`config.mk`:
```
export PLATFORM = ihp-sg13g2
export DESIGN_NAME = prefix_addsub_pipe
export DESIGN_NICKNAME = d
export VERILOG_FILES = /design/src/rtl/arith_pkg.sv /design/src/rtl/prefix_level.sv /design/src/rtl/prefix_addsub_pipe.sv
export SDC_FILE = /design/constraint.sdc
export NUM_CORES = 1
export LEC_CHECK = 0
export BUFFER_PORTS_ARGS = -buffer_cell sg13g2_buf_2
export CELL_PAD_IN_SITES_DETAIL_PLACEMENT = 1
export CELL_PAD_IN_SITES_GLOBAL_PLACEMENT = 1
export CORE_MARGIN = 24
export CORE_UTILIZATION = 40
export CTS_CLUSTER_DIAMETER = 40
export DETAILED_ROUTE_END_ITERATION = 6
export PLACE_DENSITY_LB_ADDON = 0.1
export SYNTH_ARGS = -nofsm -noshare
export SYNTH_HDL_FRONTEND = slang
export SYNTH_SLANG_ARGS = --single-unit
export TNS_END_PERCENT = 100
```
`constraint.sdc`:
```
create_clock -name clk -period 2.6 [get_ports clk]
set_clock_uncertainty 0.05 [all_clocks]
set_input_delay 0.52 -clock clk [delete_from_list [all_inputs] [get_ports clk]]
set_output_delay 0.52 -clock clk [all_outputs]
set_load 0.01 [all_outputs]
```
`src/rtl/arith_pkg.sv`:
```
`default_nettype none
// ============================================================================
//  Module   : arith_pkg
//  Purpose  : Shared op encodings and pipeline-placement helpers for the
//             sparse prefix add/sub engine.
//  Revision : 1.0
// ============================================================================
package arith_pkg;

    typedef enum logic [1:0] {
        OP_ADD = 2'b00,
        OP_SUB = 2'b01,
        OP_ADC = 2'b10,
        OP_SBB = 2'b11
    } op_e;

    function automatic int num_levels(input int width);
        return $clog2(width) + 1;
    endfunction

    function automatic int stage_level(input int k, input int stages, input int levels);
        return (k * levels) / (stages + 1);
    endfunction

    // Intermediate register stage sitting after prefix level lvl (0 = none).
    // The last stage is always the result register, so only k < stages count here.
    function automatic int reg_stage_at(input int lvl, input int stages, input int levels);
        int hit;
        hit = 0;
        for (int k = 1; k < stages; k++) begin
            if (stage_level(k, stages, levels) == lvl) hit = k;
        end
        return hit;
    endfunction

endpackage
`default_nettype wire

```
`src/rtl/prefix_level.sv`:
```
`default_nettype none
// ============================================================================
//  Module   : prefix_level
//  Purpose  : One combinational level of the hybrid sparse prefix tree.
//  Revision : 1.0
// ============================================================================
module prefix_level #(
    parameter int WIDTH = 32,
    parameter int LEVEL = 1,
    parameter bit FINAL = 1'b0
) (
    input  logic [WIDTH-1:0] i_p,
    input  logic [WIDTH-1:0] i_g,
    output logic [WIDTH-1:0] o_p,
    output logic [WIDTH-1:0] o_g
);
    localparam int DIST = FINAL ? 1 : (1 << (LEVEL - 1));

    for (genvar i = 0; i < WIDTH; i++) begin : g_bit
        // Odd bits build the sparse Kogge-Stone spine; the final level fills even bits.
        localparam bit ACTIVE = FINAL ? ((i > 0) && (i % 2 == 0))
                                      : ((i % 2 == 1) && (i >= DIST));
        if (ACTIVE) begin : g_merge
            assign o_g[i] = i_g[i] | (i_p[i] & i_g[i-DIST]);
            assign o_p[i] = i_p[i] & i_p[i-DIST];
        end else begin : g_pass
            assign o_g[i] = i_g[i];
            assign o_p[i] = i_p[i];
        end
    end

endmodule
`default_nettype wire

```
`src/rtl/prefix_addsub_pipe.sv`:
```
`default_nettype none
// ============================================================================
//  Module   : prefix_addsub_pipe
//  Purpose  : Pipelined add/sub unit on a sparse prefix tree with flags,
//             sideband tag and valid/ready flow control.
//  Revision : 1.0
// ============================================================================
module prefix_addsub_pipe
    import arith_pkg::*;
#(
    parameter int WIDTH       = 32,
    parameter int PIPE_STAGES = 1,
    parameter int TAG_W       = 4
) (
    input  logic             clk,
    input  logic             rst_n,
    input  logic             flush,
    input  logic             in_valid,
    output logic             in_ready,
    input  logic [WIDTH-1:0] in_a,
    input  logic [WIDTH-1:0] in_b,
    input  logic [1:0]       in_op,
    input  logic             in_ci,
    input  logic [TAG_W-1:0] in_tag,
    output logic             out_valid,
    input  logic             out_ready,
    output logic [WIDTH-1:0] out_sum,
    output logic             out_co,
    output logic             out_ovf,
    output logic             out_zero,
    output logic [TAG_W-1:0] out_tag
);
    localparam int LEVELS = num_levels(WIDTH);
    localparam int SIDE_W = WIDTH + 1 + TAG_W;
    localparam int RES_W  = WIDTH + 3 + TAG_W;

    logic [WIDTH-1:0]       b_prep;
    logic                   ci_prep;
    logic [PIPE_STAGES:0]   ld;
    logic [RES_W-1:0]       res, res_out;

    always_comb begin
        b_prep  = in_b;
        ci_prep = 1'b0;
        case (in_op)
            OP_SUB: begin b_prep = ~in_b; ci_prep = 1'b1;   end
            OP_ADC: begin                 ci_prep = in_ci;  end
            OP_SBB: begin b_prep = ~in_b; ci_prep = ~in_ci; end
            default: ;
        endcase
    end

    for (genvar l = 0; l <= LEVELS; l++) begin : g_lvl
        localparam int STG = reg_stage_at(l, PIPE_STAGES, LEVELS);
        logic [WIDTH-1:0]  p_out, g_out, p_nx, g_nx;
        logic [SIDE_W-1:0] side_cur, side_nx;

        if (l == 0) begin : g_gen
            assign p_out    = in_a ^ b_prep;
            assign g_out    = in_a & b_prep;
            assign side_cur = {in_a ^ b_prep, ci_prep, in_tag};
        end else begin : g_tree
            prefix_level #(.WIDTH(WIDTH), .LEVEL(l), .FINAL(l == LEVELS)) u_level (
                .i_p (g_lvl[l-1].p_nx),
                .i_g (g_lvl[l-1].g_nx),
                .o_p (p_out),
                .o_g (g_out)
            );
            assign side_cur = g_lvl[l-1].side_nx;
        end

        if (STG != 0) begin : g_reg
            logic [2*WIDTH+SIDE_W-1:0] data_d, data_q;
            always_comb data_d = ld[STG-1] ? {p_out, g_out, side_cur} : data_q;
            always_ff @(posedge clk) data_q <= data_d;
            assign {p_nx, g_nx, side_nx} = data_q;
        end else begin : g_thru
            assign {p_nx, g_nx, side_nx} = {p_out, g_out, side_cur};
        end
    end

    logic [WIDTH-1:0] fin_p0, carry, sum;
    logic             fin_ci;
    logic [TAG_W-1:0] fin_tag;

    assign {fin_p0, fin_ci, fin_tag} = g_lvl[LEVELS].side_nx;
    assign carry = g_lvl[LEVELS].g_nx | (g_lvl[LEVELS].p_nx & {WIDTH{fin_ci}});
    assign sum   = fin_p0 ^ {carry[WIDTH-2:0], fin_ci};
    assign res   = {sum, carry[WIDTH-1], carry[WIDTH-1] ^ carry[WIDTH-2], ~|sum, fin_tag};

    if (PIPE_STAGES == 0) begin : g_nopipe
        assign ld        = out_ready;
        assign in_ready  = out_ready;
        assign out_valid = in_valid;
        assign res_out   = res;
    end else begin : g_pipe
        logic [PIPE_STAGES-1:0] v_d, v_q;
        logic [RES_W-1:0]       res_d, res_q;

        // A stage loads when empty or when its successor drains it this cycle.
        always_comb begin
            ld[PIPE_STAGES] = out_ready;
            for (int k = PIPE_STAGES - 1; k >= 0; k--) ld[k] = ~v_q[k] | ld[k+1];
        end

        assign in_ready = rst_n & ~flush & ld[0];

        always_comb begin
            v_d = v_q;
            if (ld[0]) v_d[0] = in_valid & in_ready;
            for (int k = 1; k < PIPE_STAGES; k++) begin
                if (ld[k]) v_d[k] = v_q[k-1];
            end
            if (!rst_n || flush) v_d = '0;
        end

        always_comb res_d = ld[PIPE_STAGES-1] ? res : res_q;

        always_ff @(posedge clk) begin
            v_q   <= v_d;
            res_q <= res_d;
        end

        assign out_valid = v_q[PIPE_STAGES-1];
        assign res_out   = res_q;
    end

    assign {out_sum, out_co, out_ovf, out_zero, out_tag} = out_valid ? res_out : '0;

endmodule
`default_nettype wire
```
; ---- After elaboration in Yosys (flattened, before gate mapping)
; Index checks and enable logic that the tools add are counted.
[totals]
in_bits = 76
wordCells = 267
regBits = 40
[classes]
muxes = 3
bitwise = 254
eq_ne = 3
reduce_logical = 5
[op_table]
columns = op, n
row1 = $and A1 B1 Y1, 163
row2 = $or A1 B1 Y1, 81
row3 = $and A32 B32 Y32, 2
row4 = $xor A32 B32 Y32, 2
row5 = $mux W39, 1
row6 = $mux W32, 1
row7 = $not A32 Y32, 1
row8 = $or A32 B32 Y32, 1
row9 = $reduce_or A32 Y1, 1
row10 = $eq A2 B2 Y1 const B, 2
row11 = $not A1 Y1, 3
row12 = $pmux W1 S3, 1
row13 = $eq A2 B1 Y1 const B, 1
row14 = $logic_not A1 Y1, 2
row15 = $reduce_or A2 Y1, 1
row16 = $logic_or A1 B1 Y1, 1
row17 = $xor A1 B1 Y1, 1

; ---- Depth between registers and ports, before layout
; Gate-level depths: netlist of run 1.
[depth]
word_depth = 19
depth_mapped = 20
ltp_nobuf = 14

; ---- Cells and area by module
; A second synthesis of run 1 with hierarchy kept.
[unflattened]
cells_unflattened = 761
hier_area_um2 = 9338.6
[by_module_without_submodules]
columns = mod, cells_each, seq_area_each_um2, area_each_um2, n_inst
row1 = prefix_addsub_pipe, 377, 1959.6, 5971.0, 1
row2 = prefix_level at g_lvl[2].g_tree.u_level ..., 64, 0.0, 573.4, 2
row3 = prefix_level at g_lvl[1].g_tree.u_level, 64, 0.0, 580.6, 1
row4 = prefix_level at g_lvl[3].g_tree.u_level, 64, 0.0, 566.1, 1
row5 = prefix_level at g_lvl[4].g_tree.u_level, 64, 0.0, 551.6, 1
row6 = prefix_level at g_lvl[5].g_tree.u_level, 64, 0.0, 522.5, 1

; ---- Least setup slack after synthesis of run 1
; No wires, ideal clock.
[synth_path]
kind = input to register
startpoint = input port in_a[16]
endpoint = register g_pipe.res_q[5]
t_required_ns = 2.422
cell_stages = 19
t_arrival_ns = 2.440
n_path_buf = 5
setup_slack_ns = -0.019
cell_sequence = buf_8 a21o_1 a22oi_1 a221oi_1 or4_1 buf_4 nand2_2 and3_1 buf_2 a221oi_1 o21ai_1 a21o_1 buf_4 nand2_2 buf_8 a21oi_2 nand4_1 mux2_1 o21ai_1
[synth_via]
elab_chain_len = 13
elab_cells_between_ends = 35
[synth_rtl]
columns = item, line_no
row1 = start: declaration, prefix_addsub_pipe.sv:20  ; input logic [WIDTH-1:0] in_a,
row2 = $and A32 B32 Y32 / $xor A32 B32 Y32 (equally long branches), "prefix_addsub_pipe.sv:60, prefix_addsub_pipe.sv:59"
row3 = "$and A1 B1 Y1, on equally long branches", "prefix_level.sv:24, prefix_level.sv:25"
row4 = $or A1 B1 Y1 / $and A1 B1 Y1 (equally long branches), prefix_level.sv:24  ; assign o_g[i] = i_g[i] | (i_p[i] & i_g[i-DIST]);
row5 = $or A1 B1 Y1, prefix_level.sv:24
row6 = $and A1 B1 Y1, prefix_level.sv:24
row7 = $or A1 B1 Y1, prefix_level.sv:24
row8 = $and A1 B1 Y1, prefix_level.sv:24
row9 = $or A1 B1 Y1 (2 in series), prefix_level.sv:24
row10 = $and A1 B1 Y1, prefix_level.sv:24
row11 = $or A1 B1 Y1, prefix_level.sv:24
row12 = $or A32 B32 Y32 *, prefix_addsub_pipe.sv:87  ; assign carry = g_lvl[LEVELS].g_nx | (g_lvl[LEVELS].p_nx & {WIDTH{fin_ci}});
row13 = $xor A1 B1 Y1 *, prefix_addsub_pipe.sv:89  ; assign res = {sum, carry[WIDTH-1], carry[WIDTH-1] ^ carry[WIDTH-2], ~|sum, fin_tag};
row14 = end signal: assignment, prefix_addsub_pipe.sv:121  ; res_q <= res_d;
row15 = end: declaration, prefix_addsub_pipe.sv:98  ; logic [RES_W-1:0] res_d, res_q;
; Mark *: on every way between the ends. The rest lies on a longest branch, timed or not.
; A chain may end at the register's enable or synchronous reset.

; ---- Final worst setup path of run 1
[layout_path]
startpoint = input port in_b[1]
endpoint = register g_pipe.res_q[4]
[layout_via]
elab_chain_len = 17
elab_cells_between_ends = 99
[layout_rtl]
columns = item, line_no
row1 = start: declaration, prefix_addsub_pipe.sv:21  ; input logic [WIDTH-1:0] in_b,
row2 = $not A32 Y32, "prefix_addsub_pipe.sv:46, prefix_addsub_pipe.sv:48"
row3 = $mux W32 *, n/a
row4 = $xor A32 B32 Y32, "prefix_addsub_pipe.sv:59, prefix_addsub_pipe.sv:61"
row5 = $and A1 B1 Y1, prefix_level.sv:24
row6 = $or A1 B1 Y1, prefix_level.sv:24
row7 = $and A1 B1 Y1, prefix_level.sv:24
row8 = $or A1 B1 Y1, prefix_level.sv:24
row9 = $and A1 B1 Y1, prefix_level.sv:24
row10 = $or A1 B1 Y1, prefix_level.sv:24
row11 = $and A1 B1 Y1, prefix_level.sv:24
row12 = $or A1 B1 Y1, prefix_level.sv:24
row13 = $and A1 B1 Y1, prefix_level.sv:24
row14 = $or A1 B1 Y1, prefix_level.sv:24
row15 = $or A32 B32 Y32, prefix_addsub_pipe.sv:87
row16 = $xor A32 B32 Y32 *, prefix_addsub_pipe.sv:88  ; assign sum = fin_p0 ^ {carry[WIDTH-2:0], fin_ci};
row17 = $reduce_or A32 Y1 *, prefix_addsub_pipe.sv:89
row18 = $logic_not A1 Y1 *, prefix_addsub_pipe.sv:89
; Marked as above.

==> results of run 1 <==
[registers in the layout (all words and copies together) (netlist names)]
name,cells
out_valid,1
g_pipe.res_q,39
[power by group through the flow]
stage,Sequential [W],Clock [W],Combinational [W]
6_report,0.00107,0.000407,0.000994
2_1_floorplan,0.00105,0,0.000558
3_5_place_dp,0.00108,0,0.000871
5_1_grt,0.00108,0.000436,0.00109
4_1_cts,0.00107,0.000414,0.000955
3_3_place_gp,0.00107,0,0.000830
[metal layers]
| layer | global-route usage | vias to the layer above | wire (um) |
|---|---|---|---|
| Metal3 | 0.132 | 112 | 11600 |
| Metal5 | 0 | - | 0 |
| Metal4 | 0.00477 | 0 | 804 |
| Metal1 | - | 3272 | - |
| Metal2 | 0.227 | 2864 | 15100 |
[synthesized netlist by cell type, drive strengths merged]
cell type  number  area share
nand4           8      0.0093
xor2           24       0.037
nand2          52       0.042
or4             1      0.0016
and3            5      0.0068
nor2b          25       0.025
o21ai          64       0.062
buf            69       0.081
a21o           12       0.016
tiehi           1     0.00078
or2            12       0.012
or3             5      0.0068
nor2           45       0.035
nand2b         30       0.029
a221oi         11       0.017
nor4            7      0.0081
mux2           32       0.062
nor3           20       0.019
and4            9       0.014
nand3b         16       0.022
dfrbpq         40        0.21
and2           57       0.055
xnor2          57       0.088
a21oi          59       0.061
nand3          32       0.031
mux4            1      0.0041
a22oi          24       0.028
inv            29       0.017
[cells in the final DEF (no fill, tap or decap), types with 11 or more instances in the layout]
master / instances
buf_8: 29
a221oi_1: 11
a21oi_2: 16
nor2_1: 40
a21o_1: 12
and2_1: 56
dfrbpq_1: 40
nand2_1: 47
mux2_1: 32
o21ai_1: 64
tiehi: 40
nand2b_1: 30
nor2b_1: 22
buf_2: 125
nand3b_1: 16
buf_1: 231
inv_1: 28
xnor2_1: 57
nand3_1: 32
or2_1: 12
a22oi_1: 24
xor2_1: 24
nor3_1: 15
a21oi_1: 43
[worst paths after layout]
check / startpoint / endpoint / slack, ps / cells after the start
worst max register to register: out_valid / g_pipe.res_q[4] / 1000 / 9
worst min register to register: g_pipe.res_q[30] / g_pipe.res_q[30] / 230 / 2
worst max-delay path: in_b[1] / g_pipe.res_q[4] / -190 / 19
worst min-delay path: g_pipe.res_q[30] / g_pipe.res_q[30] / 230 / 2
[worst min-delay path: cells and delay by family (launching register included)]
family / cells / cell delay [ps]
compound gates: 1 / 40
flops: 1 / 170
simple gates: 1 / 40
[area by class of cell]
| class | instances | share of cell area |
|---|---|---|
| repair buffers | 384 | 0.278 |
| flip-flops and latches | 40 | 0.153 |
| clock buffers | 9 | 0.0166 |
| tie cells | 40 | 0.0227 |
| inverters | 29 | 0.0128 |
| multi-input cells | 608 | 0.517 |
[timing repair]
action,in CTS,in global routing
endpoints found under the setup margin,7,12
hold buffers,0,0
pin swaps,42,31
resized for setup,50,13
setup buffers,38,13
[cell families (layout without fill, tap and decap cells)]
family                    count (synthesis)  after routing
buffers and inverters                    98            422
AOI/OAI and AO/OA                       170            170
DFF                                      40             40
and+or+nand+nor                         324            324
muxes                                    33             33
other                                     1             40
xor gates and xnor gates                 81             81
[stage by stage]
stage / TNS, ps / hold WS [ps] / std cells
finish: -544 / 233 / 1110
global route: -2270 / 251 / 1110
CTS: -282 / 237 / 1099
detailed placement: -2990 / 229 / 1052
global placement: -1610 / 223 / 1052
floorplan: 0 / 211 / 786
==> results.cfg, run 1 <==
[synthesis]
synth.cell_area_um2 = 9360
avgSynthCellArea_um2 = 12.5
ys_warn_count = 1
synth-xor-area-share = 0.126
synthMuxAreaShare = 0.0661
synth_compound_area_frac = 0.184
yosysSeqAreaShare = 0.209
synth_simple_gate_area_frac = 0.316
synth_cells = 747
synth_comb_area_leader = simple AND/OR/NAND/NOR gates
synth_seq_cells = 40
ys_types = 38

[floorplanning]
taps = 0
ios = 117
fp.dieH_um = 201
die_width_um = 201
core_um2 = 22500
rows = 39
die_area_um2 = 40400
start_util = 0.416

[sta]
rsz0062_at_grt = true
worst_slack_ps = -192
setup_viol = 7
fmax_mhz = 358
hold_viol_final = 0
tightest_slew_ps = 270
fin_crit_ps = 2790
final-max-slew-violation-count = 0
fin_crit_sh = 1.07
slew_headroom = 0.892
drv_fanout = 0

[pwr]
p_sw_frac = 0.283
netSwitchingPower_w = 0.000700
internal-power_w = 0.00177
p_comb_frac = 0.402
cellLeakagePower_nw = 553
power_density_nw_per_um2 = 193
seqPwrFrac = 0.433
power.total_w = 0.00247
pwr-share-clk = 0.165
ir_worst_vdd_mv = 2.68

[setup_path]
crit_buf_inv = 5
crit_chain = buf_8, buf_2, xor2_1, o21ai_1, or3_1, a21oi_2, o21ai_1, buf_2, a21oi_2, buf_1, nand2_1, a221oi_1, buf_2, nand3b_1, nand4_1, xnor2_1, nor3_2, nand4_1, o21ai_1
worst_path_largest_cell_delay_ps = 230
path_delay_family = simple AND/OR/NAND/NOR gates
worstPathRequired_ps = 2590
cp-start-kind = primary input
crit_fanout = 4
critPathCaptureType = register
critPathArrivalTime_ps = 2780
cp_slowest_cell = xnor2_1
criticalPathCategory = primary input to register

[placement]
dp_slack_ps = -477
dp_hpwl_um = 22600
port_buffers = 116
placed_area_um2 = 11700
place.gp.congestion = 0.532

[drt]
drcViolationCount = 0
drt_pass1_iterations = 4
wl_per_cell_um = 24.8
via_per_inst = 5.63
wirelength_um = 27500
antenna_left = 0
via_count = 6248
drt_iter0_drc = 353

[cells_and_area]
finish.instance_area_um2 = 12800
utilization = 0.568
syn_to_final_growth_pct = 36.6
multi_input_area_um2 = 6610
regArea_um2 = 1960
num-fill-cells = 1766
num_antenna_cells = 0
drive_above_1_share = 0.180
nets = 1188

[global_routing]
grt_first_pass_wirelength_um = 42100
grt_usage = 0.0881
grt-ovfl-total = 0
first_global_vias = 6537
grt_antenna_before_repair = 0
grt_max_degree = 9

[outcome]
violations = negative setup slack
status = finished with violations

[cts]
cts_made_buffers = 9
cts_tree = done
clk_pin_slew_ps = 30
clkSinkCount = 40
cts_buffer_depth = 2
cts_root_buf = buf_8
cts_max_level = 3
clk-insertion-delay-late_ps = 170

[hold_path]
hp-class = register to register

[run]
maxCapViolCount = 0
Note: power is estimated with default switching activity, not from simulation.
==> inputs of run 2 (changes only) <==
Settings changed: SYNTH_HIERARCHICAL set to 1.
==> run 2 against run 1 <==
Effect of this change:
- the run still ends with negative setup slack unresolved
- worst setup slack better by 170 ps
- clock power is essentially flat
- register-to-register slack better by 180 ps
- via count decreased by 24%
- total power grew 0.85%
- utilization is 8.4 points lower
- largest cell class unchanged
==> results.cfg, run 2 <==
[synthesis]
synth_ff_type = dfrbpq_1
synth_area_leader_cell = dfrbpq_1
synth_seq_cells = 40
avgSynthCellArea_um2 = 12.3
synth_cells = 761
synth_top_area_frac = 0.210
ys_warn_count = 9
synth.top_cells.by_area = dfrbpq_1, buf_1, and2_1, xor2_1, a21o_1
yosysSeqAreaShare = 0.210
synth_most_common_cell = buf_1
synth.cell_area_um2 = 9340
ys_types = 30
synthTopCellsByCount = buf_1, and2_1, a21o_1

[sta]
worst_slack_ps = -25.2
fin_hold_ws_ps = 230
rsz0062_at_grt = true
setup_viol = 1
slew_headroom = 0.853
drv_fanout = 0
fin_crit_ps = 2630
hold_viol_final = 0
final-max-slew-violation-count = 0
fmax_mhz = 381
tightest_slew_ps = 368
fin_crit_sh = 1.01

[drt]
via_per_inst = 5.20
via_count = 4767
drt_pass1_iterations = 4
wl_metal2_um = 13100
drcViolationCount = 0
wl_metal4_um = 199
wl_per_cell_um = 25.3
route.metal3.wl_um = 9850
drt_iter0_drc = 160
antenna_left = 0
wirelength_um = 23200

[setup_path]
cp_slowest_cell = or4_1
critPathCaptureType = register
worstPathRequired_ps = 2590
crit_fanout = 7
cp-start-kind = primary input
reg2reg_setup_slack_ps = 1180
timing.rr.start = out_valid
critPathArrivalTime_ps = 2610
reg2reg_depth = 6
r2r_end = g_pipe.res_q[36]
worst_path_largest_cell_delay_ps = 230
criticalPathCategory = primary input to register
startpoint = in_op[0]
crit_chain = buf_16, buf_16, xor2_1, xor2_1, buf_2, buf_1, a21o_1, a21o_1, a21o_1, a21o_1, a21o_1, a21o_1, a21oi_1, xor2_1, nand4_1, or4_1, o21ai_1
path_common_cell = a21o_1

[floorplanning]
die_width_um = 201
core_um2 = 22500
fp.dieH_um = 201
rows = 39
taps = 0
die_area_um2 = 40300
start_util = 0.415
ios = 117

[cells_and_area]
nets = 994
regMostFlops = g_pipe.res_q
finish.instance_area_um2 = 10900
instances_no_fill = 916
drive_above_1_share = 0.188
mostFrequentLayoutCell = buf_1
mostFrequentLayoutCells = buf_1, and2_1, buf_2
syn_to_final_growth_pct = 16.6
num_antenna_cells = 0
largest_reg_flops = 39
utilization = 0.484

[hold_path]
hp-start = g_pipe.res_q[25]
hp-class = register to register
worstHoldPathCells = 2
holdPathEnd = g_pipe.res_q[25]

[cts]
clkSinkCount = 40
clk-insertion-delay-late_ps = 170
cts_tree = done
cts_buffer_depth = 2
cts_made_buffers = 9
clk_pin_slew_ps = 30
cts_root_buf = buf_8
cts_max_level = 3

[global_routing]
grt_antenna_before_repair = 0
first_global_vias = 5115
grt_max_degree = 9
grt_usage = 0.0760
grt-ovfl-total = 0
grt_first_pass_wirelength_um = 34800

[run]
maxCapViolCount = 0

[pwr]
power_density_nw_per_um2 = 229
power.total_w = 0.00249
cellLeakagePower_nw = 693
ir_worst_vdd_mv = 1.85

[placement]
placed_area_um2 = 10200
port_buffers = 116
dp_hpwl_um = 19800
dp_cells = 858
place.gp.congestion = 0.542

[outcome]
status = finished with violations
violations = negative setup slack
run 2: kinds of logic (layout without fill, tap and decap cells):
kind of cell    Yosys count  after routing  share of synthesized area
buf+inv                 247            363                      0.207
simple gates            215            215                      0.213
flops                    40             40                      0.210
xor+xnor                 91             91                      0.141
mux                      26             26                     0.0519
compound gates          141            141                      0.176
other cells               1             40                   0.000777
run 2: layer usage:
| metal | up-vias | GRT usage | share of wire |
|---|---|---|---|
| Metal5 | - | 0 | 0 |
| Metal2 | 2157 | 0.197 | 0.57 |
| Metal3 | 52 | 0.116 | 0.42 |
| Metal4 | 0 | 0 | 0.0086 |
| Metal1 | 2558 | - | - |
run 2: metrics by stage:
stage,worst slack [ps],TNS (ps)
after floorplan,24.9,0
after global placement,-217,-217
after detailed placement,-309,-337
after CTS,7.48,0
after global routing,-169,-224
final,-25.2,-25.2
run 2: critical path: cells and delay by family:
kind / cells / cell delay [ps]
simple gates: 2 / 370
compound gates: 8 / 1030
xor+xnor: 3 / 380
buf+inv: 4 / 310
run 2: worst max-delay path by stage:
stage                            endpoint  slack, ps
after floorplan           g_pipe.res_q[4]         20
after global placement    g_pipe.res_q[4]       -220
after detailed placement  g_pipe.res_q[4]       -310
after CTS                 g_pipe.res_q[4]          7
after global routing      g_pipe.res_q[4]       -170
final                     g_pipe.res_q[4]        -30
run 2: final cells by class:
class / instances / area, um^2
tie cells: 40 / 290
repair buffers: 351 / 2940
flip-flops and latches: 40 / 1960
multi-input cells: 473 / 5460
clock buffers: 9 / 212
fillers: 1724 / 11600
inverters: 3 / 16.3
run 2: report_power, final:
| group | total, W | internal, W | switching, W |
|---|---|---|---|
| Combinational | 0.000981 | 0.000495 | 0.000487 |
| Sequential | 0.00110 | 0.00105 | 0.0000549 |
| Clock | 0.000408 | 0.000254 | 0.000154 |
| Total | 0.00249 | 0.00180 | 0.000695 |
run 2: timing repair:
| action | CTS | global route |
|---|---|---|
| setup buffers | 33 | 23 |
| gates resized for setup | 10 | 11 |
| pin swaps | 20 | 27 |
| hold buffers | 0 | 0 |
| setup endpoints to repair | 1 | 3 |
==> inputs of run 3 (changes only) <==
--- a/constraint.sdc
+++ b/constraint.sdc
@@ -3,3 +3,3 @@
 set_input_delay 0.52 -clock clk [delete_from_list [all_inputs] [get_ports clk]]
 set_output_delay 0.52 -clock clk [all_outputs]
-set_load 0.01 [all_outputs]
+set_load 0.005 [all_outputs]
==> run 3 against run 2 <==
Effect of this change:
- first-iteration DRC count is 6.3% higher
- utilization decreased by 0.99 points
- worst setup slack better by 47 ps
- fmax rose by 1.8%
- worst hold slack better by 2.9 ps
- largest power group unchanged
- sequential cell count did not move
- global-route usage fell by 0.20 points
- die area is the same
- the run now ends clean
==> results.cfg, run 3 (synthesized netlist as in run 2, its figures left out) <==
[global_routing]
first_global_vias = 5064
grt_first_pass_wirelength_um = 34100
grt_usage = 0.0740
grt-ovfl-total = 0
grt_antenna_before_repair = 0
grt_max_degree = 9

[cts]
cts_tree = done
cts_hold_buf = 0
clk-insertion-delay-late_ps = 170
cts_root_buf = buf_8
clk_pin_slew_ps = 30
clkSinkCount = 40
cts_buffer_depth = 2
cts_max_level = 3
cts_made_buffers = 9

[drt]
drt_iter0_drc = 170
drcViolationCount = 0
wl_metal2_um = 12600
drt_pass1_iterations = 4
via_per_inst = 5.17
wirelength_um = 22400
antenna_left = 0
wl_metal4_um = 237
wl_per_cell_um = 25.2
route.metal3.wl_um = 9500
via_count = 4587

[setup_path]
cp-start-kind = primary input
worstPathRequired_ps = 2590
critPathArrivalTime_ps = 2570
criticalPathCategory = primary input to register
critPathCaptureType = register
reg2reg_setup_slack_ps = 1390
crit_fanout = 8

[floorplanning]
die_area_um2 = 40300
ios = 117
taps = 0
rows = 39
fp.dieH_um = 201
core_um2 = 22500
start_util = 0.415
die_width_um = 201

[pwr]
ir_worst_vdd_mv = 3.04
cellLeakagePower_nw = 709
power.total_w = 0.00245
power_density_nw_per_um2 = 229

[sta]
fmax_mhz = 388
tightest_slew_ps = 399
fin_crit_sh = 0.992
drv_fanout = 0
rsz0062_at_grt = true
setup_viol = 0
slew_headroom = 0.841
hold_viol_final = 0
fin_hold_ws_ps = 233
fin_crit_ps = 2580
worst_slack_ps = 21.4
final-max-slew-violation-count = 0

[cells_and_area]
regMostFlops = g_pipe.res_q
nets = 965
syn_to_final_growth_pct = 14.2
largest_reg_flops = 39
mostFrequentLayoutCell = buf_1
mostFrequentLayoutCells = buf_1, and2_1, buf_2
drive_above_1_share = 0.194
num-fill-cells = 1718
num_antenna_cells = 0

[placement]
port_buffers = 116
place.gp.congestion = 0.547
dp_slack_ps = -293
dp_hpwl_um = 19800

[outcome]
status = finished clean

[run]
maxCapViolCount = 0

[hold_path]
hp-class = register to register
-- run 3: cell types whose count changed in the layout (fill, tap and decap cells not counted), sizes merged --
cell,delta
buf,-29
-- run 3: metrics by stage --
stage,area [um^2],cells,setup TNS (ps),utilization
global placement,10200,855,-201,0.452
detailed placement,10200,855,-408,0.452
CTS,10600,879,0,0.470
floorplan,9630,800,0,-
global route,10700,887,-86.5,0.474
finish,10700,887,0,0.474
-- run 3: worst paths after layout --
kind                          from                to  cells after the start
setup / recovery          in_op[0]   g_pipe.res_q[4]                     18
hold / removal    g_pipe.res_q[38]  g_pipe.res_q[38]                      2
setup reg to reg         out_valid  g_pipe.res_q[34]                      4
hold reg to reg   g_pipe.res_q[38]  g_pipe.res_q[38]                      2
-- run 3: power by group --
part	internal, W	switching [W]
Sequential	0.00105	0.0000512
Combinational	0.000477	0.000465
Clock	0.000254	0.000153
Total	0.00178	0.000669
-- run 3: area by class of cell --
cell class / instances / area (um^2) / area share
timing repair buffer: 322 / 2720 / 0.255
sequential: 40 / 1960 / 0.184
clock buffer: 9 / 212 / 0.0199
multi-input combinational: 473 / 5470 / 0.513
inverter: 3 / 16.3 / 0.00153
tie: 40 / 290 / 0.0272
-- run 3: repair_timing --
item | CTS | global route
endpoints found under the setup margin | 1 | 1
setup buffers | 15 | 8
pin swaps | 19 | 24
hold endpoints to repair | 0 | 0
gates cloned | 0 | 0
gates resized for setup | 12 | 8
-- run 3: worst max-delay path: stages --
cell and delay (ps):
buf_8 80, buf_16 80, xor2_1 140, xor2_1 200, and2_2 160, buf_2 90
and2_1 90, and2_1 100, and2_1 100, and2_1 100, and2_1 110, nor2b_2 120
mux2_2 130, o21ai_1 80, a22oi_1 90, nand4_1 130, or4_1 180, o21ai_1 80
-- run 3: per-layer routing --
| layer | global-route usage | part of all wire | vias to the layer above |
|---|---|---|---|
| Metal5 | 0 | 0 | - |
| Metal3 | 0.112 | 0.43 | 49 |
| Metal4 | 0 | 0.011 | 0 |
| Metal1 | - | - | 2504 |
| Metal2 | 0.192 | 0.56 | 2034 |
